The PDK used here is ASAP7 with modified .lib files: the timing, capacitance and power values were changed, while the .lef, .gds and wire RC files are unchanged. All results below are for the modified .lib, and differ from what the original PDK gives.

**config.mk**
```make
export PLATFORM = asap7
export DESIGN_NAME = vga_timing_gen
export DESIGN_NICKNAME = d
export VERILOG_FILES = /design/src/rtl/vga_timing_gen.sv
export SDC_FILE = /design/constraint.sdc
export NUM_CORES = 1
export LEC_CHECK = 0
export ABC_CLOCK_PERIOD_IN_PS = 270
export BC_NLDM_LIB_FILES = /design/modified/asap7sc7p5t_AO_RVT_FF_nldm_211120.lib /design/modified/asap7sc7p5t_INVBUF_RVT_FF_nldm_220122.lib /design/modified/asap7sc7p5t_OA_RVT_FF_nldm_211120.lib /design/modified/asap7sc7p5t_SIMPLE_RVT_FF_nldm_211120.lib /design/modified/asap7sc7p5t_SEQ_RVT_FF_nldm_220123.lib
export BUFFER_PORTS_ARGS = -buffer_cell BUFx2_ASAP7_75t_R
export CAP_MARGIN = 0
export CORE_MARGIN = 1
export CORE_UTILIZATION = 30
export CORNER = BC
export DETAILED_ROUTE_END_ITERATION = 12
export HOLD_SLACK_MARGIN = 15.0
export PLACE_DENSITY_LB_ADDON = 0.25
export SLEW_MARGIN = 20
export SYNTH_ARGS = -nofsm -noshare
export SYNTH_HDL_FRONTEND = slang
export SYNTH_SLANG_ARGS = --single-unit
```
**constraint.sdc**
```tcl
# times in ps, capacitances in fF
create_clock -name vga_clock -period 270 [get_ports vga_clock]
set_input_delay 13.5 -clock vga_clock [delete_from_list [all_inputs] [get_ports vga_clock]]
set_output_delay 13.5 -clock vga_clock [all_outputs]
set_load 10 [all_outputs]
```
**src/rtl/vga_timing_gen.sv**
```systemverilog
// Parametrised VGA raster timing generator: pixel/line/frame counters, programmable-polarity
// syncs, display-active flag and strobes, with a pix_en-gated delay pipeline on the sync outputs.
module vga_timing_gen #(
   parameter int H_ACTIVE   = 640,
   parameter int H_FP       = 16,
   parameter int H_SYNC     = 96,
   parameter int H_BP       = 48,
   parameter int V_ACTIVE   = 480,
   parameter int V_FP       = 10,
   parameter int V_SYNC     = 2,
   parameter int V_BP       = 33,
   parameter int H_SYNC_POL = 0,
   parameter int V_SYNC_POL = 0,
   parameter int COUNT_W    = 11,
   parameter int FRAME_W    = 8,
   parameter int SYNC_DELAY = 2
) (
   input  logic               vga_clock,
   input  logic               reset_n,
   input  logic               pix_en,
   output logic [COUNT_W-1:0] hcount,
   output logic [COUNT_W-1:0] vcount,
   output logic               hsync,
   output logic               vsync,
   output logic               at_display_area,
   output logic               blank,
   output logic               start_of_frame,
   output logic               end_of_line,
   output logic [FRAME_W-1:0] frame_count
);

   localparam int H_TOTAL   = H_ACTIVE + H_FP + H_SYNC + H_BP;
   localparam int V_TOTAL   = V_ACTIVE + V_FP + V_SYNC + V_BP;
   localparam int MAX_TOTAL = (H_TOTAL > V_TOTAL) ? H_TOTAL : V_TOTAL;

   if (((MAX_TOTAL - 1) >> COUNT_W) != 0) begin : g_bad_count_w
      $error("vga_timing_gen: COUNT_W too narrow for H_TOTAL/V_TOTAL");
   end
   if (SYNC_DELAY < 0 || SYNC_DELAY > 7) begin : g_bad_sync_delay
      $error("vga_timing_gen: SYNC_DELAY must be 0..7");
   end

   localparam logic [COUNT_W-1:0] H_LAST     = COUNT_W'(H_TOTAL - 1);
   localparam logic [COUNT_W-1:0] V_LAST     = COUNT_W'(V_TOTAL - 1);
   localparam logic [COUNT_W-1:0] H_ACT      = COUNT_W'(H_ACTIVE);
   localparam logic [COUNT_W-1:0] V_ACT      = COUNT_W'(V_ACTIVE);
   localparam logic [COUNT_W-1:0] H_ACT_LAST = COUNT_W'(H_ACTIVE - 1);
   localparam logic [COUNT_W-1:0] HS_START   = COUNT_W'(H_ACTIVE + H_FP);
   localparam logic [COUNT_W-1:0] HS_END     = COUNT_W'(H_ACTIVE + H_FP + H_SYNC - 1);
   localparam logic [COUNT_W-1:0] VS_START   = COUNT_W'(V_ACTIVE + V_FP);
   localparam logic [COUNT_W-1:0] VS_END     = COUNT_W'(V_ACTIVE + V_FP + V_SYNC - 1);
   localparam logic               HS_ON      = (H_SYNC_POL != 0);
   localparam logic               VS_ON      = (V_SYNC_POL != 0);

   typedef struct packed {
      logic hsync;
      logic vsync;
      logic active;
   } vid_t;

   localparam vid_t VID_IDLE = vid_t'{hsync: ~HS_ON, vsync: ~VS_ON, active: 1'b0};

   logic [COUNT_W-1:0] hcount_q, hcount_d;
   logic [COUNT_W-1:0] vcount_q, vcount_d;
   logic [FRAME_W-1:0] frame_count_q, frame_count_d;
   logic               h_wrap, v_wrap;
   vid_t               vid_raw, vid_out;

   assign h_wrap = (hcount_q == H_LAST);
   assign v_wrap = (vcount_q == V_LAST);

   // NOTE: every variable assigned in always_comb gets a default first, so no path can infer a latch.
   always_comb begin
      hcount_d      = hcount_q;
      vcount_d      = vcount_q;
      frame_count_d = frame_count_q;
      if (pix_en) begin
         if (h_wrap) begin
            hcount_d = '0;
            if (v_wrap) begin
               vcount_d      = '0;
               frame_count_d = frame_count_q + FRAME_W'(1);
            end else begin
               vcount_d = vcount_q + COUNT_W'(1);
            end
         end else begin
            hcount_d = hcount_q + COUNT_W'(1);
         end
      end
   end

   // NOTE: sequential state uses non-blocking assignments so all flops update from pre-edge values.
   always_ff @(posedge vga_clock or negedge reset_n) begin
      if (!reset_n) begin
         hcount_q      <= '0;
         vcount_q      <= '0;
         frame_count_q <= '0;
      end else begin
         hcount_q      <= hcount_d;
         vcount_q      <= vcount_d;
         frame_count_q <= frame_count_d;
      end
   end

   always_comb begin
      vid_raw.hsync  = (hcount_q >= HS_START && hcount_q <= HS_END) ? HS_ON : ~HS_ON;
      vid_raw.vsync  = (vcount_q >= VS_START && vcount_q <= VS_END) ? VS_ON : ~VS_ON;
      vid_raw.active = (hcount_q < H_ACT) && (vcount_q < V_ACT);
   end

   if (SYNC_DELAY == 0) begin : g_no_delay
      // Reset must still force idle levels even though this path has no flops.
      assign vid_out = reset_n ? vid_raw : VID_IDLE;
   end else begin : g_delay
      vid_t pipe_q [SYNC_DELAY];
      vid_t pipe_d [SYNC_DELAY];

      always_comb begin
         pipe_d = pipe_q;
         if (pix_en) begin
            pipe_d[0] = vid_raw;
            for (int i = 1; i < SYNC_DELAY; i++) begin
               pipe_d[i] = pipe_q[i-1];
            end
         end
      end

      // NOTE: every stage is reset, not just the last one, so no stale sync level ever leaks out.
      always_ff @(posedge vga_clock or negedge reset_n) begin
         if (!reset_n) begin
            for (int i = 0; i < SYNC_DELAY; i++) begin
               pipe_q[i] <= VID_IDLE;
            end
         end else begin
            pipe_q <= pipe_d;
         end
      end

      assign vid_out = pipe_q[SYNC_DELAY-1];
   end

   assign hcount          = hcount_q;
   assign vcount          = vcount_q;
   assign frame_count     = frame_count_q;
   assign hsync           = vid_out.hsync;
   assign vsync           = vid_out.vsync;
   assign at_display_area = vid_out.active;
   assign blank           = ~vid_out.active;
   assign start_of_frame  = reset_n && pix_en && (hcount_q == '0) && (vcount_q == '0);
   assign end_of_line     = reset_n && pix_en && (hcount_q == H_ACT_LAST);

endmodule

```
**asap7_excerpts/config.mk**
```make
# Excerpt of asap7/config.mk
# A value set with ?= is a default, which the design's own settings replace.
export DONT_USE_CELLS          = *x1p*_ASAP7* *xp*_ASAP7*
export DONT_USE_CELLS          += SDF* ICG*
export PLACE_DENSITY ?= 0.60
export MIN_ROUTING_LAYER       ?= M2
export MIN_CLK_ROUTING_LAYER   ?= M4
export MAX_ROUTING_LAYER       ?= M7
```
**asap7_excerpts/tech.lef**
```lef
# Excerpt of asap7/lef/asap7_tech_1x_201209.lef
LAYER M2
  TYPE ROUTING ;
  DIRECTION HORIZONTAL ;
  WIDTH 0.018 ;
  PITCH 0.045 0.036 ;
END M2
LAYER M3
  TYPE ROUTING ;
  DIRECTION VERTICAL ;
  PITCH 0.036 ;
  WIDTH 0.018 ;
END M3
LAYER M4
  TYPE ROUTING ;
  DIRECTION HORIZONTAL ;
  PITCH 0.048 ;
  WIDTH 0.024 ;
END M4
LAYER M5
  TYPE ROUTING ;
  DIRECTION VERTICAL ;
  PITCH 0.048 ;
  WIDTH 0.024 ;
END M5
LAYER M6
  TYPE ROUTING ;
  DIRECTION HORIZONTAL ;
  PITCH 0.064 ;
  WIDTH 0.032 ;
END M6
LAYER M7
  TYPE ROUTING ;
  DIRECTION VERTICAL ;
  PITCH 0.064 ;
  WIDTH 0.032 ;
  TYPE ROUTING ;
  DIRECTION VERTICAL ;
END M7
# Excerpt of asap7/lef/asap7sc7p5t_28_R_1x_220121a.lef
SITE asap7sc7p5t
  CLASS CORE ;
  SIZE 0.054 BY 0.270 ;
END asap7sc7p5t
```
**asap7_excerpts/setRC.tcl**
```tcl
# Excerpt of asap7/setRC.tcl
# Resistance in kohm and capacitance in fF, per um of wire. Final timing uses extracted values instead.
set_layer_rc -layer M2 -resistance 4.62311E-02 -capacitance 1.84542E-01
set_layer_rc -layer M3 -resistance 3.63251E-02 -capacitance 1.53955E-01
set_layer_rc -layer M4 -resistance 2.03083E-02 -capacitance 1.89434E-01
set_layer_rc -layer M5 -resistance 1.93005E-02 -capacitance 1.71593E-01
set_layer_rc -layer M6 -resistance 1.18619E-02 -capacitance 1.76146E-01
set_layer_rc -layer M7 -resistance 1.25311E-02 -capacitance 1.47030E-01
set_wire_rc -signal -resistance 3.23151E-02 -capacitance 1.73323E-01
set_wire_rc -clock -resistance 5.13971E-02 -capacitance 1.44549E-01
```
**asap7_excerpts/modified/cells.lib**
```liberty
/* modified .lib (not the original values) */
/* Excerpt of the modified library that the flow read. It holds, for a selection of cell families,
   the type with the most total area after synthesis of run 1. Some cells of the worst setup path
   after synthesis of run 1 are included. Some of that path's arcs have their delay table, with only
   the index points near the path's slews and loads. The other tables are samples, cut to their
   first index points. Units and nominal conditions, the same in each file, are given once. Other
   cells, attributes and tables are omitted. */
/* /design/modified/asap7sc7p5t_AO_RVT_FF_nldm_211120.lib (modified) */
library (asap7sc7p5t_AO_RVT_FF_nldm_211120) {
  delay_model : table_lookup;
  capacitive_load_unit (1,ff);
  leakage_power_unit : "1pW";
  time_unit : "1ps";
  voltage_unit : "1V";
  input_threshold_pct_fall : 50;
  input_threshold_pct_rise : 50;
  nom_voltage : 0.77;
  output_threshold_pct_fall : 50;
  output_threshold_pct_rise : 50;
  slew_lower_threshold_pct_fall : 10;
  slew_lower_threshold_pct_rise : 10;
  slew_upper_threshold_pct_fall : 90;
  slew_upper_threshold_pct_rise : 90;
  lu_table_template (delay_template_7x7_x1) {
    variable_1 : input_net_transition;
    variable_2 : total_output_net_capacitance;
  }
  cell (AO21x1_ASAP7_75t_R) {
    area : 0.08748;
    leakage_power () {
      value : 118.102;
    }
    pin (Y) {
      direction : output;
      function : "(A1 * A2) + (B)";
      timing () {
        related_pin : "A1";
        timing_sense : positive_unate;
        timing_type : combinational;
        cell_rise (delay_template_7x7_x1) {
          index_1 ("5, 10");
          index_2 ("0.72, 1.44");
          values ( \
            "11.3211, 13.4096", \
            "12.1272, 14.2191" \
          );
        }
      }
    }
    pin (A1) {
      direction : input;
      capacitance : 0.675809;
      rise_capacitance : 0.675809;
      fall_capacitance : 0.666641;
    }
    pin (A2) {
      direction : input;
      capacitance : 0.691249;
      rise_capacitance : 0.691249;
      fall_capacitance : 0.691061;
    }
    pin (B) {
      direction : input;
      capacitance : 0.691565;
      rise_capacitance : 0.683232;
      fall_capacitance : 0.691565;
    }
  }
}
/* /design/modified/asap7sc7p5t_INVBUF_RVT_FF_nldm_220122.lib (modified) */
library (asap7sc7p5t_INVBUF_RVT_FF_nldm_211120) {
  lu_table_template (delay_template_7x7_x1) {
    variable_1 : input_net_transition;
    variable_2 : total_output_net_capacitance;
  }
  power_lut_template (power_template_7x7_x1) {
    variable_1 : input_transition_time;
    variable_2 : total_output_net_capacitance;
  }
  cell (BUFx2_ASAP7_75t_R) {
    area : 0.0729;
    leakage_power () {
      value : 119.161;
    }
    pin (Y) {
      direction : output;
      function : "A";
    }
    pin (A) {
      direction : input;
      capacitance : 0.68668;
      rise_capacitance : 0.68668;
      fall_capacitance : 0.68628;
    }
  }
  cell (BUFx3_ASAP7_75t_R) {
    area : 0.08748;
    pin (Y) {
      direction : output;
      function : "A";
      timing () {
        related_pin : "A";
        timing_sense : positive_unate;
        timing_type : combinational;
        cell_fall (delay_template_7x7_x1) {
          index_1 ("5, 10, 20");
          index_2 ("5.76, 11.52");
          values ( \
            "14.6869, 18.9568", \
            "16.1183, 20.3899", \
            "18.8644, 23.1475" \
          );
        }
      }
    }
    pin (A) {
      direction : input;
      capacitance : 0.82528;
      rise_capacitance : 0.825106;
      fall_capacitance : 0.82528;
    }
  }
  cell (INVx1_ASAP7_75t_R) {
    area : 0.04374;
    leakage_power () {
      value : 29.6807;
    }
    pin (Y) {
      direction : output;
      function : "!A";
      timing () {
        related_pin : "A";
        timing_sense : negative_unate;
        timing_type : combinational;
        cell_rise (delay_template_7x7_x1) {
          index_1 ("5, 10, 20");
          index_2 ("0.72, 1.44, 2.88");
          values ( \
            "5.5599, 7.67398, 11.8137", \
            "7.14212, 9.4742, 13.5953", \
            "9.38125, 12.479, 17.3602" \
          );
        }
      }
      internal_power () {
        related_pin : "A";
        rise_power (power_template_7x7_x1) {
          index_1 ("5, 10");
          index_2 ("0.72, 1.44, 2.88");
          values ( \
            "0.282566, 0.291017, 0.297951", \
            "0.272063, 0.277149, 0.282297" \
          );
        }
      }
    }
    pin (A) {
      direction : input;
      capacitance : 0.998225;
      rise_capacitance : 0.99817;
      fall_capacitance : 0.998225;
    }
  }
}
/* /design/modified/asap7sc7p5t_OA_RVT_FF_nldm_211120.lib (modified) */
library (asap7sc7p5t_OA_RVT_FF_nldm_211120) {
  lu_table_template (delay_template_7x7_x1) {
    variable_1 : input_net_transition;
    variable_2 : total_output_net_capacitance;
  }
  cell (OA21x2_ASAP7_75t_R) {
    area : 0.10206;
    leakage_power () {
      value : 105.37;
    }
    pin (Y) {
      direction : output;
      function : "(A1 * B) + (A2 * B)";
      timing () {
        related_pin : "A1";
        timing_sense : positive_unate;
        timing_type : combinational;
        cell_rise (delay_template_7x7_x1) {
          index_1 ("5, 10");
          index_2 ("1.44, 2.88, 5.76");
          values ( \
            "14.8333, 17.2333, 21.3443", \
            "16.2193, 18.6199, 22.7277" \
          );
        }
      }
    }
    pin (A1) {
      direction : input;
      capacitance : 0.723478;
      rise_capacitance : 0.71384;
      fall_capacitance : 0.723478;
    }
    pin (A2) {
      direction : input;
      capacitance : 0.758733;
      rise_capacitance : 0.758733;
      fall_capacitance : 0.758653;
    }
    pin (B) {
      direction : input;
      capacitance : 0.744496;
      rise_capacitance : 0.744496;
      fall_capacitance : 0.736225;
    }
  }
}
/* /design/modified/asap7sc7p5t_SIMPLE_RVT_FF_nldm_211120.lib (modified) */
library (asap7sc7p5t_SIMPLE_RVT_FF_nldm_250407) {
  lu_table_template (delay_template_7x7) {
    variable_1 : input_net_transition;
    variable_2 : total_output_net_capacitance;
  }
  power_lut_template (power_template_7x7) {
    variable_1 : input_transition_time;
    variable_2 : total_output_net_capacitance;
  }
  cell (AND3x1_ASAP7_75t_R) {
    area : 0.08748;
    cell_leakage_power : 58.0341;
    leakage_power () {
      value : 58.0341;
    }
    pin (Y) {
      direction : output;
      function : "(A * B * C)";
      timing () {
        related_pin : "A";
        timing_sense : positive_unate;
        timing_type : combinational;
        cell_rise (delay_template_7x7) {
          index_1 ("5, 10");
          index_2 ("0.72, 1.44");
          values ( \
            "13.4689, 15.6579", \
            "14.5427, 16.7195" \
          );
        }
      }
    }
    pin (A) {
      direction : input;
      capacitance : 0.947317;
      rise_capacitance : 0.946012;
      fall_capacitance : 0.947317;
    }
    pin (B) {
      direction : input;
      capacitance : 0.888048;
      rise_capacitance : 0.888048;
      fall_capacitance : 0.87185;
    }
    pin (C) {
      direction : input;
      capacitance : 0.935855;
      rise_capacitance : 0.935855;
      fall_capacitance : 0.918543;
    }
  }
  cell (NAND2x1_ASAP7_75t_R) {
    area : 0.08748;
    cell_leakage_power : 65.7205;
    leakage_power () {
      value : 65.7205;
    }
    pin (Y) {
      direction : output;
      function : "(!A) + (!B)";
      timing () {
        related_pin : "A";
        timing_sense : negative_unate;
        timing_type : combinational;
        cell_rise (delay_template_7x7) {
          index_1 ("5, 10");
          index_2 ("0.72, 1.44");
          values ( \
            "5.50601, 6.92761", \
            "6.66973, 8.09982" \
          );
        }
      }
    }
    pin (A) {
      direction : input;
      capacitance : 1.14372;
      rise_capacitance : 1.14372;
      fall_capacitance : 1.10803;
    }
    pin (B) {
      direction : input;
      capacitance : 1.14538;
      rise_capacitance : 1.14368;
      fall_capacitance : 1.14538;
    }
  }
  cell (NOR3x1_ASAP7_75t_R) {
    area : 0.16038;
    cell_leakage_power : 84.3669;
    leakage_power () {
      value : 84.3669;
    }
    pin (Y) {
      direction : output;
      function : "(!A * !B * !C)";
      timing () {
        related_pin : "A";
        timing_sense : negative_unate;
        timing_type : combinational;
        cell_rise (delay_template_7x7) {
          index_1 ("5, 10");
          index_2 ("0.72, 1.44");
          values ( \
            "7.92441, 10.3625", \
            "9.53384, 12.0046" \
          );
        }
      }
    }
    pin (A) {
      direction : input;
      capacitance : 1.59311;
      rise_capacitance : 1.59311;
      fall_capacitance : 1.58788;
    }
    pin (B) {
      direction : input;
      capacitance : 1.5501;
      rise_capacitance : 1.49541;
      fall_capacitance : 1.5501;
    }
    pin (C) {
      direction : input;
      capacitance : 1.50649;
      rise_capacitance : 1.44585;
      fall_capacitance : 1.50649;
    }
  }
  cell (OR4x2_ASAP7_75t_R) {
    area : 0.11664;
    pin (Y) {
      direction : output;
      function : "(A) + (B) + (C) + (D)";
      timing () {
        related_pin : "C";
        timing_sense : positive_unate;
        timing_type : combinational;
        cell_fall (delay_template_7x7) {
          index_1 ("10, 20, 40");
          index_2 ("1.44, 2.88, 5.76");
          values ( \
            "33.6447, 37.0845, 42.5918", \
            "35.4606, 38.899, 44.4063", \
            "39.0066, 42.4518, 47.968" \
          );
        }
      }
    }
    pin (A) {
      direction : input;
      capacitance : 0.893456;
      rise_capacitance : 0.893456;
      fall_capacitance : 0.891895;
    }
    pin (B) {
      direction : input;
      capacitance : 0.834999;
      rise_capacitance : 0.819091;
      fall_capacitance : 0.834999;
    }
    pin (C) {
      direction : input;
      capacitance : 0.831889;
      rise_capacitance : 0.815302;
      fall_capacitance : 0.831889;
    }
    pin (D) {
      direction : input;
      capacitance : 0.856412;
      rise_capacitance : 0.837778;
      fall_capacitance : 0.856412;
    }
  }
  cell (OR5x1_ASAP7_75t_R) {
    area : 0.11664;
    cell_leakage_power : 67.762;
    leakage_power () {
      value : 67.762;
    }
    pin (Y) {
      direction : output;
      function : "(A) + (B) + (C) + (D) + (E)";
    }
    pin (A) {
      direction : input;
      capacitance : 0.771582;
      rise_capacitance : 0.771582;
      fall_capacitance : 0.768993;
    }
    pin (B) {
      direction : input;
      capacitance : 0.71057;
      rise_capacitance : 0.695074;
      fall_capacitance : 0.71057;
    }
    pin (C) {
      direction : input;
      capacitance : 0.707845;
      rise_capacitance : 0.691597;
      fall_capacitance : 0.707845;
    }
    pin (D) {
      direction : input;
      capacitance : 0.708397;
      rise_capacitance : 0.690887;
      fall_capacitance : 0.708397;
    }
    pin (E) {
      direction : input;
      capacitance : 0.763843;
      rise_capacitance : 0.745217;
      fall_capacitance : 0.763843;
    }
  }
  cell (TIEHIx1_ASAP7_75t_R) {
    area : 0.04374;
    cell_leakage_power : 0.769713;
    leakage_power () {
      value : 0.769713;
    }
    pin (H) {
      direction : output;
      function : "1";
    }
  }
  cell (XNOR2x2_ASAP7_75t_R) {
    area : 0.16038;
    cell_leakage_power : 145.103;
    leakage_power () {
      value : 145.103;
    }
    pin (Y) {
      direction : output;
      function : "(A * B) + (!A * !B)";
      timing () {
        related_pin : "B";
        timing_sense : non_unate;
        timing_type : combinational;
        cell_rise (delay_template_7x7) {
          index_1 ("10, 20, 40");
          index_2 ("1.44, 2.88");
          values ( \
            "15.6586, 17.2902", \
            "17.5553, 19.1858", \
            "20.1485, 21.7807" \
          );
        }
      }
      internal_power () {
        related_pin : "B";
        rise_power (power_template_7x7) {
          index_1 ("5, 10");
          index_2 ("1.44, 2.88, 5.76");
          values ( \
            "2.40877, 2.44678, 2.47904", \
            "2.38576, 2.4215, 2.45573" \
          );
        }
      }
    }
    pin (A) {
      direction : input;
      capacitance : 1.30951;
      rise_capacitance : 1.30175;
      fall_capacitance : 1.30951;
    }
    pin (B) {
      direction : input;
      capacitance : 1.22735;
      rise_capacitance : 1.22735;
      fall_capacitance : 1.11104;
    }
  }
}
/* /design/modified/asap7sc7p5t_SEQ_RVT_FF_nldm_220123.lib (modified) */
library (asap7sc7p5t_SEQ_RVT_FF_nldm_220123) {
  lu_table_template (delay_template_7x7) {
    variable_1 : input_net_transition;
    variable_2 : total_output_net_capacitance;
  }
  power_lut_template (passive_power_template_7x1) {
    variable_1 : input_transition_time;
  }
  cell (DFFASRHQNx1_ASAP7_75t_R) {
    area : 0.37908;
    leakage_power () {
      value : 228.805;
    }
    pin (QN) {
      direction : output;
      function : "IQN";
      timing () {
        related_pin : "CLK";
        timing_sense : non_unate;
        timing_type : rising_edge;
        cell_fall (delay_template_7x7) {
          index_1 ("5, 10");
          index_2 ("5.76, 11.52");
          values ( \
            "47.3675, 60.4176", \
            "48.6569, 61.7065" \
          );
        }
      }
    }
    pin (CLK) {
      direction : input;
      capacitance : 0.689318;
      rise_capacitance : 0.689318;
      fall_capacitance : 0.689052;
      internal_power () {
        when : "(!D * !RESETN * !SETN * !QN)";
        rise_power (passive_power_template_7x1) {
          index_1 ("5, 10, 20");
          values ( \
            "0.65562, 0.646134, 0.636945" \
          );
        }
      }
    }
    pin (D) {
      direction : input;
      capacitance : 0.854098;
      rise_capacitance : 0.854098;
      fall_capacitance : 0.8501;
    }
    pin (RESETN) {
      direction : input;
      capacitance : 1.09999;
      rise_capacitance : 1.09999;
      fall_capacitance : 1.09642;
    }
    pin (SETN) {
      direction : input;
      capacitance : 1.59531;
      rise_capacitance : 1.59209;
      fall_capacitance : 1.59531;
    }
    ff (IQN,IQNN) {
      clear : "!SETN";
      clocked_on : "CLK";
      next_state : "!D";
      preset : "!RESETN";
    }
  }
}
```
Results with the modified .lib:
Word-level counts from Yosys, hierarchy flattened. Cells that the tools add are included.

$add $sub $neg: 3. Magnitude comparators: 6. Equality and inequality tests: 3. Mux-type cells: 4. Bitwise logic cells: 1. Reduce and logical (&&, ||, !) cells: 11.

Operator list (count): $eq A11 B10 Y1 const B (3); $add A11 B1 Y11 const B (2); $logic_not A11 Y1 (2); $mux W11 (2); $ge A11 B10 Y1 const B (1); $ge A11 B9 Y1 const B (1); $le A11 B10 Y1 const B (1); $le A11 B9 Y1 const B (1); $lt A11 B10 Y1 const B (1); $lt A11 B9 Y1 const B (1); $add A8 B1 Y8 const B (1); $logic_and A1 B1 Y1 (7); $reduce_and A3 Y1 (1); $mux W1 (2); $reduce_and A2 Y1 (1); $not A1 Y1 (1).

Register bits after elaboration: 36. Input bits: 3. Output and inout port bits: 36. Word-level logic and storage cells: 37.

Longest topological paths before layout. Gate-level depths: netlist of run 1.

Depth in word-level cells: 3. Mapped depth: 6.

Worst setup path before layout of run 1. Ideal clock, no wire load.

Path kind: register to register. Start: register hcount_q[1], in the netlist hcount[1]. End: register vcount_q[7], in the netlist vcount[7]. Setup time: 12.3 ps. Arrival: 191.9 ps. Required time: 257.7 ps. Path slack: 65.8 ps. Stages on the path, launching flop included: 6. Clock period less this slack: 204.2 ps. Path through: DFFASRHQNx1 OR4x2 OR5x1 BUFx3 OR4x2 XNOR2x2.

Word-level cells in the longest chain between the ends: 2.

Ends and longest elaborated chain: from (decl) (line 63) `logic [COUNT_W-1:0] hcount_q, hcount_d;`; from (signal assigned) (line 99) `hcount_q <= hcount_d;`; $eq A11 B10 Y1 (line 69) `assign h_wrap = (hcount_q == H_LAST);`; $reduce_and A2 Y1 (no line); to (signal assigned) (line 100) `vcount_q <= vcount_d;`; to (decl) (line 64) `logic [COUNT_W-1:0] vcount_q, vcount_d;`.

Every way passes these cells. A chain may end at the register's enable or synchronous reset.

Worst setup path after layout of run 1.
Start: register hcount_q[1], in the netlist hcount[1]. End: register vcount_q[8], in the netlist vcount[8].

The elaborated chain is that of the path after synthesis.

The excerpt's cells in the synthesized netlist of run 1.
Instances and area: DFFASRHQNx1 (count 36, area of all instances 13.647 µm²); XNOR2x2 (count 21, area of all instances 3.368 µm²); INVx1 (count 38, area of all instances 1.662 µm²); OR5x1 (count 10, area of all instances 1.166 µm²); AND3x1 (count 9, area of all instances 0.787 µm²); NOR3x1 (count 4, area of all instances 0.642 µm²); NAND2x1 (count 6, area of all instances 0.525 µm²); BUFx2 (count 7, area of all instances 0.510 µm²); OA21x2 (count 4, area of all instances 0.408 µm²); AO21x1 (count 4, area of all instances 0.350 µm²); OR4x2 (count 3, area of all instances 0.350 µm²); BUFx3 (count 2, area of all instances 0.175 µm²); TIEHIx1 (count 1, area of all instances 0.044 µm²); other types (16) (count 55, area of all instances 5.774 µm²); total (count 200, area of all instances 29.408 µm²).

Cell delays on the worst setup path before layout of run 1. Ideal clock, no wire load.

Path kind: register to register. Clock arrival at the launching flip-flop: 0.0 ps.

Arc by arc: DFFASRHQNx1 (timing arc CLK to QN, transitions rise to fall, slew at the input 0.0 ps, fanout 6, load 5.92 fF, arc delay 46.4 ps); OR4x2 (timing arc C to Y, transitions fall to fall, slew at the input 34.6 ps, fanout 5, load 4.17 fF, arc delay 44.0 ps); OR5x1 (timing arc C to Y, transitions fall to fall, slew at the input 20.4 ps, fanout 1, load 0.83 fF, arc delay 34.7 ps); BUFx3 (timing arc A to Y, transitions fall to fall, slew at the input 12.5 ps, fanout 7, load 7.08 fF, arc delay 17.8 ps); OR4x2 (timing arc D to Y, transitions fall to fall, slew at the input 13.3 ps, fanout 1, load 1.11 fF, arc delay 33.8 ps); XNOR2x2 (timing arc B to Y, transitions fall to rise, slew at the input 11.7 ps, fanout 1, load 0.85 fF, arc delay 15.3 ps).

Arrival: 191.9 ps. Required time: 257.7 ps. Path slack: 65.8 ps.

Results with the modified .lib:
==> metrics, run 1 <==
outcome completed; die boundary height 11.90 um; Critical Path Source hcount[1]; RSZ-0062 raised after global routing no; Synth Flop Type DFFASRHQNx1; TritonCTS clock tree done; wire length on M3 271 um; post-CTS resize count 0; Crit Reg-Reg Startpoint hcount[1]; syn_area_per_cell between 0.1 and 0.15 um2; Overall Global Routing Usage 5.280%; clock insertion delay at the later pin of the skew report about 37 ps; Area contributors post-synth DFFASRHQNx1, XNOR2x2, INVx1; number of DRC markers in iteration 0 29; Clock Sink Count 36; port bufs 38; post-synthesis cell type count 29; number of global-route vias before repair around 1800; worst flop-to-flop path endpoint vcount[8]; effective utilization at floorplan a little under a third; Final Skew 3.885 ps; leakage 0.02101 uW; crit path to vcount[8]; floorplan core area between 90 and 100 um2; Hold Vio Cnt, Final 0; number of search-and-repair iterations in the first detailed-routing pass 3; power per standard cell area slightly below 30000 nW/um2; share of the yosys chip area belonging to registers a little under half; maximum clock frequency roughly 4400 MHz; clk buf depth 2; max-slew violations 0; minimum setup slack among reg-to-reg paths about 43 ps; maximum vdd ir drop ~8.6 mV; half-perimeter wire length after placement ~450 um; async set-or-reset flop fraction in the synthesized netlist between 90% and 100%; MaxCap Viol Count 0; proportion of layout cells with a drive suffix above 1 a little over a third; pin count of the biggest net entering global routing 37; ratio of final minimum period to clock period 84.02%; type of the worst setup path flip-flop to flip-flop; startpoint kind of the worst setup timing path flip-flop; Worst Tran Pin Value ~100 ps; number of standard-cell rows in the floorplan 36; WL M2 between 200 and 300 um; number of warnings issued by yosys 1; CTS buffer count 5; H-tree levels 2; Final #Nets 282; cell type with the highest aggregate area in the netlist DFFASRHQNx1; final setup violating endpoints 0; area added between synthesis and finish 23.40%; routed wire length on M4 approximately 52 um; clock root buffer BUFx2; tightest slew margin relative to the limit 67.32%; aggregate global routing overflow 0; post-DR wirelength/cell between 1.5 and 2 um; number of synthesized register bits 36; global placer's final weighted congestion approximately 0.55; setup total negative slack 0 ps; worst min path class input pin to asynchronous set/reset pin; total placed cells including tap cells 339; count of nets left with antenna violations after detail routing 0; die boundary width between 10 and 15 um; vias per cell 6.011; number of setup buffers added after CTS 0; filler-free cell count of the finished design approximately 350; cell count after synthesis 200; routed via count about 2100; min Tclk post-route around 230 ps; number of buffers added to fix hold violations after cts 4; total wire length after detailed routing approximately 600 um; diode count 0; area of the mapped netlist just under 30 um2; portion of synthesized cell area occupied by the leading cell type between 40% and 50%; wire length of the first global-routing pass 931 um; post-detailed-route DRC marker count 0; highest metal used M5; signal arrival time at the worst endpoint 252 ps; endpoint required time on the critical path a little under 300 ps; count of boundary I/O pins 39; critical path peak fanout 7; floorplan die area around 140 um2; critical path capture point type flip-flop; clock-pin slew reported for the worst setup and hold paths after clock tree synthesis around 27 ps; r2r worst-path depth 4
[cells in the mapped netlist (all sizes together) (6+ instances only)]
cell and number:
INV 38, OR2 7, OR3 10, BUF 10
XNOR2 23, AND4 7, OR4 11, OR5 10
NAND2 6, AND2 6, AND3 9, DFFASRHQN 36
[metal layers]
metal  GRT usage, %  vias up
M3            9.896      115
M6                0        0
M2            12.83     1182
M5            1.198        0
M1                -      786
M4            2.024       27
M7                0        -
[worst min-delay path by stage]
stage | startpoint | end | cells after the start | slack [ps]
final | reset_n | hcount[5] | 4 | 24
after global routing | pix_en | hsync | 4 | 24
after CTS | reset_n | frame_count[4] | 3 | 15
after detailed placement | g_delay.pipe_q[4] | g_delay.pipe_q[4] | 1 | 36
after global placement | g_delay.pipe_q[4] | g_delay.pipe_q[4] | 1 | 36
after floorplan | reset_n | g_delay.pipe_q[4] | 0 | -8
[power breakdown]
group | internal [uW] | switching [uW] | leakage, uW
registers | 386 | 53.5 | 0.00489
logic | 211 | 227 | 0.0156
clock network | 88.6 | 82.7 | 0.000536
total | 686 | 363 | 0.0210
[registers in the layout, indices dropped and copies added, names as in the netlist]
| name | count |
|---|---|
| hcount | 11 |
| g_delay.pipe_q | 3 |
| frame_count | 8 |
| vcount | 11 |
| hsync | 1 |
| vsync | 1 |
| at_display_area | 1 |
[per-stage QoR]
step / setup slack (ps) / cell area [um2] / hold WS (ps) / util (%) / power [uW]
finish: 43.14 / 36.29 / 23.79 / 37.99 / 1049
global route: 39.19 / 36.29 / 24.05 / 37.99 / 1073
CTS: 45.45 / 36.22 / 15.25 / 37.91 / 1052
detailed placement: 50.01 / 35.33 / 36.24 / 36.98 / 885.2
global placement: 51.18 / 35.33 / 35.78 / 36.98 / 884.5
floorplan: 65.81 / 30.94 / -8.165 / - / 802.9
[cell type report]
class / count / area [um2]
tap: 72 / 2.100
tie: 36 / 1.575
sequential: 36 / 13.65
clock buffer: 7 / 0.5978
fill: 509 / 59.24
multi-input combinational: 115 / 13.22
timing repair buffer: 47 / 3.485
inverter: 38 / 1.662
[worst max-delay path: stages, from the launching register on]
cell and delay (ps):
DFFASRHQNx1 54, OR4x2 46, OR5x1 59, OR5x1 45
XNOR2x1 8
[kinds of logic (layout without fill, tap and decap cells)]
family | Yosys count | count (layout) | synth area share [%]
AOI/OAI and AO/OA | 16 | 16 | 6.098
xor gates and xnor gates | 23 | 23 | 12.64
buffers and inverters | 48 | 92 | 8.478
DFF | 36 | 36 | 46.41
other | 1 | 36 | 0.1487
and+or+nand+nor | 76 | 76 | 26.23
[cell usage in the layout, fill, tap and decap left out]
| cell | count |
|---|---|
| INVx1 | 38 |
| OA21x2 | 4 |
| OR4x2 | 3 |
| XNOR2x2 | 21 |
| OR2x2 | 7 |
| XNOR2x1 | 2 |
| NOR3x1 | 4 |
| OR3x4 | 1 |
| OR4x1 | 8 |
| AND3x1 | 9 |
| AO32x1 | 2 |
| AND2x2 | 6 |
| NAND2x1 | 6 |
| NAND3x1 | 1 |
| OA211x2 | 2 |
| AND4x1 | 7 |
| BUFx3 | 4 |
| BUFx4f | 2 |
| OAI21x1 | 2 |
| BUFx2 | 48 |
| AND5x1 | 2 |
| AOI21x1 | 1 |
| AO21x1 | 4 |
| OR3x1 | 9 |
| OA31x2 | 1 |
| NOR2x1 | 3 |
| TIEHIx1 | 36 |
| OR5x1 | 10 |
| DFFASRHQNx1 | 36 |
No activity file was read; power rests on OpenSTA's default activity.
==> inputs of run 2 (changes only) <==
--- a/config.mk
+++ b/config.mk
@@ -5,7 +5,7 @@
 export SDC_FILE = /design/constraint.sdc
 export NUM_CORES = 1
 export LEC_CHECK = 0
-export ABC_CLOCK_PERIOD_IN_PS = 270
+export ABC_CLOCK_PERIOD_IN_PS = 190
 export BC_NLDM_LIB_FILES = /design/modified/asap7sc7p5t_AO_RVT_FF_nldm_211120.lib /design/modified/asap7sc7p5t_INVBUF_RVT_FF_nldm_220122.lib /design/modified/asap7sc7p5t_OA_RVT_FF_nldm_211120.lib /design/modified/asap7sc7p5t_SIMPLE_RVT_FF_nldm_211120.lib /design/modified/asap7sc7p5t_SEQ_RVT_FF_nldm_220123.lib
 export BUFFER_PORTS_ARGS = -buffer_cell BUFx2_ASAP7_75t_R
 export CAP_MARGIN = 0
==> constraint.sdc (replaced) <==
# times in ps, capacitances in fF
create_clock -name vga_clock -period 190 [get_ports vga_clock]
set_input_delay 9.5 -clock vga_clock [delete_from_list [all_inputs] [get_ports vga_clock]]
set_output_delay 9.5 -clock vga_clock [all_outputs]
set_load 10 [all_outputs]
Results with the modified .lib:
==> run 2 against run 1 <==
Net effect:
- the flow now finishes with violations (negative setup slack)
- first-iteration DRC count up 110%
- flip-flop and latch count unchanged
- via count up 2.8%
- die area unchanged
- critical endpoint is now vcount[7]
- highest routed layer unchanged
==> metrics, run 2 (synthesis gave the netlist of run 1 again) <==
post-DR wirelength/cell 1.634 um (-4.1%); worst flop-to-flop path endpoint vcount[7]; top cell family by delay on the critical path simple AND/OR/NAND/NOR gates; type of the worst setup path flip-flop to flip-flop; minimum setup slack among reg-to-reg paths -5 ps (-48 ps); Clock Sink Count 36 (unchanged); stages on the worst setup path 4 (unchanged); count of nets left with antenna violations after detail routing 0 (unchanged); number of DRC markers in iteration 0 60 (+110%); crit path to vcount[7]; FILL cells 498 (-2.2%); Worst Tran Pin Value 103.5 ps (-1.063 ps); floorplan die area 141.6 um2 (unchanged); signal arrival time at the worst endpoint 222 ps (-30 ps); startpoint kind of the worst setup timing path flip-flop; global placer's final weighted congestion 0.5574 (+0.85%); die boundary width 11.90 um (unchanged); switching power 537.0 uW (+48%); Cell Chain, Critical Path OR4x2, OR5x2, OR4x2, XNOR2x2; H-tree levels 2 (unchanged); clock root buffer BUFx2; ratio of final minimum period to clock period 102.7% (+19 points); WL M2 256 um (-0.39%); final setup slack of the worst path -5.159 ps (-48.29 ps); CTS buffer count 5 (unchanged); worst min path class input pin to asynchronous set/reset pin; area added between synthesis and finish 33.22%; total power 1647 uW (+57%); max-slew violations 0 (unchanged); RSZ-0062 raised after global routing yes; total wire length after detailed routing 621 um (+3.8%); pin count of the biggest net entering global routing 37 (unchanged); Critical Path Source hcount[1]; Comb pwr share 49.3% (+7.5 points); proportion of layout cells with a drive suffix above 1 42.86% (+7.4 points); effective utilization at floorplan 30.78% (unchanged); half-perimeter wire length after placement 467.2 um (+3.8%); count of boundary I/O pins 39 (unchanged); delay contributed by the slowest stage of the critical path 48 ps (-10 ps); Hold Vio Cnt, Final 0 (unchanged); final setup violating endpoints 9 (+9); number of standard-cell rows in the floorplan 36 (unchanged); die boundary height 11.90 um (unchanged); critical path capture point type flip-flop; TritonCTS clock tree done; tightest slew margin relative to the limit 67.65% (+0.33 points); maximum vdd ir drop 14.81 mV (+72%); most common library cell in the layout ignoring fill and taps BUFx2; floorplan core area 95.53 um2 (unchanged); r2r worst-path depth 4 (unchanged); clock-pin slew reported for the worst setup and hold paths after clock tree synthesis 29 ps (about the same); total placed cells including tap cells 360 (+6.2%); power per standard cell area 42030 nW/um2 (+45%); most frequent cells in the layout BUFx2, INVx1, DFFASRHQNx1, TIEHIx1, BUFx3; outcome finished with violations; number of search-and-repair iterations in the first detailed-routing pass 3 (unchanged); Crit Reg-Reg Startpoint hcount[1]; maximum clock frequency 5124 MHz (+16%); min Tclk post-route 195.2 ps (-31.71 ps); final core utilization 41.01% (+3.0 points); slowest cell on the critical path OR5x2; Crit path top cell by count OR4x2; filler-free cell count of the finished design 380 (+8.3%); register area 13.65 um2 (unchanged); final hold slack 17.36 ps (-6.429 ps); violations in the final reports negative setup slack; diode count 0 (unchanged); cell internal power dissipation 1110 uW (+62%); number of global-route vias before repair 2141 (+16%); area taken by multi-input logic gates 13.47 um2 (+1.9%); endpoint required time on the critical path 217 ps (-78 ps); MaxCap Viol Count 0 (unchanged); routed wire length on M4 48 um (-7.7%); post-detailed-route DRC marker count 0 (unchanged); clock insertion delay at the later pin of the skew report 38 ps (about the same); vias per cell 5.708 (-5.0%); portion of total power attributed to sequential cells 35.6% (-6.3 points); wire length on M3 300 um (+11%); aggregate global routing overflow 0 (unchanged); critical path peak fanout 6 (-1); Final Skew 4.557 ps (+0.6719 ps); Final #Nets 310 (+9.9%); Overall Global Routing Usage 5.565% (+0.28 points); buffers and inverters on the worst path 0 (unchanged); wire length of the first global-routing pass 991 um (+6.4%); port bufs 38 (unchanged); switching share of total power 32.61% (-2.0 points); leakage 0.02567 uW (+22%); clk buf depth 2 (unchanged); routed via count 2169 (+2.8%); relative contribution of the clock network to total power 15.0% (-1.3 points); post-placement worst setup slack -6.335 ps (-56.35 ps)
## run 2: changes by cell type in the layout (fill, tap and decap cells not counted), sizes merged
cell and change:
BUF +29
## run 2: worst min path at each step
stage,start,to,cells after the start
global placement,pix_en,hcount[0],2
global route,reset_n,hcount[6],4
CTS,pix_en,hsync,5
floorplan,reset_n,g_delay.pipe_q[4],0
detailed placement,pix_en,hcount[0],2
finish,reset_n,hcount[6],4
## run 2: cell type report
| cell class | count | area share, % |
|---|---|---|
| sequential | 36 | 34.83 |
| tie | 36 | 4.019 |
| clock buffer | 8 | 1.600 |
| inverter | 38 | 4.280 |
| timing repair buffer | 75 | 15.52 |
| tap | 72 | 5.359 |
| multi-input combinational | 115 | 34.39 |
## run 2: power by group through the flow
stage                     clock network, uW  registers [uW]  logic (uW)
final                                   248             587         812
after global routing                    258             591         833
after CTS                               250             588         800
after detailed placement                  0             604         747
after global placement                    0             602         750
after floorplan                           0             621         520
## run 2: through the flow
stage	setup TNS (ps)	area [um2]
final	-25.62	39.18
after global routing	-82.34	39.18
after CTS	-23.95	38.71
after detailed placement	-20.42	37.24
after global placement	-14.40	37.24
after floorplan	-63.81	30.95
## run 2: repair_timing
| item | CTS | global route |
|---|---|---|
| gates resized for setup | 4 | 3 |
| setup buffers | 6 | 2 |
| endpoints found under the setup margin | 11 | 16 |
| endpoints found under the hold margin | 39 | 0 |
| hold buffers | 5 | 0 |
| pin swaps | 4 | 2 |
## run 2: worst reg2reg max path, stage delays in order (launching register included)
cell and delay (ps):
DFFASRHQNx1 41, OR4x2 42, OR5x2 49, OR4x2 37
XNOR2x2 15
## run 2: metal layers
layer	up-vias	track usage [%]	part of all wire (%)
M1	846	-	-
M2	1188	12.68	41
M3	107	11.20	48
M4	28	1.851	7.7
M5	0	1.438	2.4
M6	0	0	0
M7	-	0	0
==> inputs of run 3 (changes only) <==
==> constraint.sdc (replaced) <==
# times in ps, capacitances in fF
create_clock -name vga_clock -period 190 [get_ports vga_clock]
set_input_delay 38 -clock vga_clock [delete_from_list [all_inputs] [get_ports vga_clock]]
set_output_delay 38 -clock vga_clock [all_outputs]
set_load 10 [all_outputs]
Results with the modified .lib:
==> run 3 against run 2 <==
Net effect:
- the run still ends with negative setup slack unresolved
- maximum frequency down 6.3%
- power up 1.8%
- clock power fell by 2%
- die area did not move
- clock skew down 1.1 ps
- core utilization rose by 0.24 points
- flip-flop and latch count unchanged
- final cell count is 0.79% higher
- design area increased by 0.60%
- count of clock-buffer cells in the layout down 1
- global-route usage hardly changed
- critical path depth grew 1
==> metrics, run 3 (synthesis gave the netlist of run 1 again) <==
port bufs 38 (unchanged); clk buf depth 2 (unchanged); signal arrival time at the worst endpoint 170 ps (-52 ps); count of boundary I/O pins 39 (unchanged); area added between synthesis and finish 34.01%; proportion of layout cells with a drive suffix above 1 43.09% (+0.23 points); aggregate global routing overflow 0 (unchanged); type of the worst setup path flip-flop to output port; global placer's final weighted congestion 0.5527 (-0.84%); violations in the final reports negative setup slack; pin count of the biggest net entering global routing 37 (unchanged); clock insertion delay at the later pin of the skew report 37 ps (-2 ps); TritonCTS clock tree done; Crit path top cell by count AND3x1; final setup violating endpoints 10 (+1); wire length of the first global-routing pass 992 um (+0.10%); Comb pwr share 50.8% (+1.5 points); critical path peak fanout 2 (-4); portion of total power attributed to sequential cells 34.6% (-1.0 points); number of buffers added to fix hold violations after cts 0 (-5); Overall Global Routing Usage 5.571% (+0.0059 points); number of DRC markers in iteration 0 69 (+15%); vias per cell 5.658 (-0.87%); leakage 0.02673 uW (+4.1%); switching power 537.3 uW (about the same); delay contributed by the slowest stage of the critical path 40 ps (-8 ps); Final Skew 3.460 ps (-1.097 ps); filler-free cell count of the finished design 383 (+0.79%); count of nets left with antenna violations after detail routing 0 (unchanged); max-slew violations 0 (unchanged); setup total negative slack -59.60 ps (-33.98 ps); clock root buffer BUFx2; cell internal power dissipation 1139 uW (+2.7%); number of global-route vias before repair 2071 (-3.3%); die boundary width 11.90 um (unchanged); relative contribution of the clock network to total power 14.5% (-0.5 points); Crit Reg-Reg Startpoint vcount[2]; floorplan core area 95.53 um2 (unchanged); tightest slew margin relative to the limit 69.56% (+1.9 points); Final #Nets 314 (+1.3%); maximum clock frequency 4799 MHz (-6.3%); post-DR wirelength/cell 1.627 um (-0.46%); number of search-and-repair iterations in the first detailed-routing pass 3 (unchanged); post-detailed-route DRC marker count 0 (unchanged); Clock Sink Count 36 (unchanged); half-perimeter wire length after placement 477.3 um (+2.2%); Critical Path Source hcount[7]; CTS buffer count 5 (unchanged); maximum vdd ir drop 13.26 mV (-10%); die boundary height 11.90 um (unchanged); number of standard-cell rows in the floorplan 36 (unchanged); critical path capture point type output port; most frequent cells in the layout BUFx3, INVx1, BUFx2; total wire length after detailed routing 623 um (+0.32%); diode count 0 (unchanged); ratio of final minimum period to clock period 109.7% (+7.0 points); Worst Tran Pin Value 97.40 ps (-6.112 ps); WL M2 253 um (-1.2%); H-tree levels 2 (unchanged); routed via count 2167 (-0.092%); RSZ-0062 raised after global routing yes; wire length on M3 298 um (-0.67%); power per standard cell area 42540 nW/um2 (+1.2%); slowest cell on the critical path DFFASRHQNx1; Hold Vio Cnt, Final 0 (unchanged); worst min path class input pin to asynchronous set/reset pin; outcome finished with violations; most common library cell in the layout ignoring fill and taps BUFx3; switching share of total power 32.05% (-0.57 points); effective utilization at floorplan 30.78% (unchanged); Cell Chain, Critical Path AND3x1, AND3x1, AND3x1, AND4x1, BUFx6f; floorplan die area 141.6 um2 (unchanged); endpoint required time on the critical path 152 ps (-65 ps); clock-pin slew reported for the worst setup and hold paths after clock tree synthesis 26 ps (-2 ps); startpoint kind of the worst setup timing path flip-flop; total placed cells including tap cells 361 (+0.28%); post-placement worst setup slack -6.251 ps (+0.08392 ps); MaxCap Viol Count 0 (unchanged); routed wire length on M4 54 um (+13%); final setup slack of the worst path -18.38 ps (-13.22 ps); min Tclk post-route 208.4 ps (+13.22 ps)
==> run 3: changes by cell type in the layout (fill, tap and decap cells not counted) <==
cell and change:
AND3x1 +2, AND3x4 -2, BUFx4f +1, OR3x1 -1, BUFx2 -11, BUFx3 +13
OR3x2 +1
==> run 3: worst paths after layout <==
path	slack [ps]	end	depth (start not counted)
min in group vga_clock	31	hcount[0]	3
worst max register to register	-7	vcount[7]	5
worst max-delay path	-18	start_of_frame	5
max in group asynchronous	117	vsync	2
worst min-delay path	29	hcount[4]	2
worst min register to register	37	g_delay.pipe_q[4]	1
==> run 3: cell type report <==
| class | count | area (um2) |
|---|---|---|
| clock buffer | 7 | 0.5978 |
| fill | 515 | 56.12 |
| inverter | 38 | 1.677 |
| multi-input combinational | 115 | 13.25 |
| sequential | 36 | 13.65 |
| tap | 72 | 2.100 |
| tie | 36 | 1.575 |
| timing repair buffer | 79 | 6.561 |
==> run 3: metal layers <==
layer	up-vias	track usage (%)	share of wire, %
M3	105	10.89	48
M6	0	0	0
M7	-	0	0
M2	1190	13.28	41
M1	851	-	-
M5	0	1.048	2.6
M4	21	2.024	8.7
==> run 3: repair_timing <==
item | in CTS | in global routing
pin swaps | 9 | 11
gates resized for setup | 6 | 4
endpoints found under the setup margin | 11 | 21
setup buffers | 10 | 6
==> run 3: power by group through the flow <==
stage	Clock [uW]	Combinational [uW]	Sequential, uW
after floorplan	0	520	621
after global placement	0	755	601
after detailed placement	0	753	603
after CTS	246	814	581
after global routing	254	875	584
final	244	852	581
==> run 3: critical path: cells and delay by family (launching register included) <==
| family | cells | cell delay [ps] |
|---|---|---|
| AND/OR/NAND/NOR | 4 | 76 |
| flip-flops | 1 | 40 |
| buffers and inverters | 1 | 16 |
==> run 3: through the flow <==
stage	area [um2]	hold WS (ps)	total power, uW	utilization (%)
after floorplan	30.95	16.33	1141	-
after global placement	37.27	36.38	1357	39.01
after detailed placement	37.27	36.42	1356	39.01
after CTS	38.91	29.32	1640	40.74
after global routing	39.41	29.18	1713	41.25
final	39.41	28.54	1677	41.25
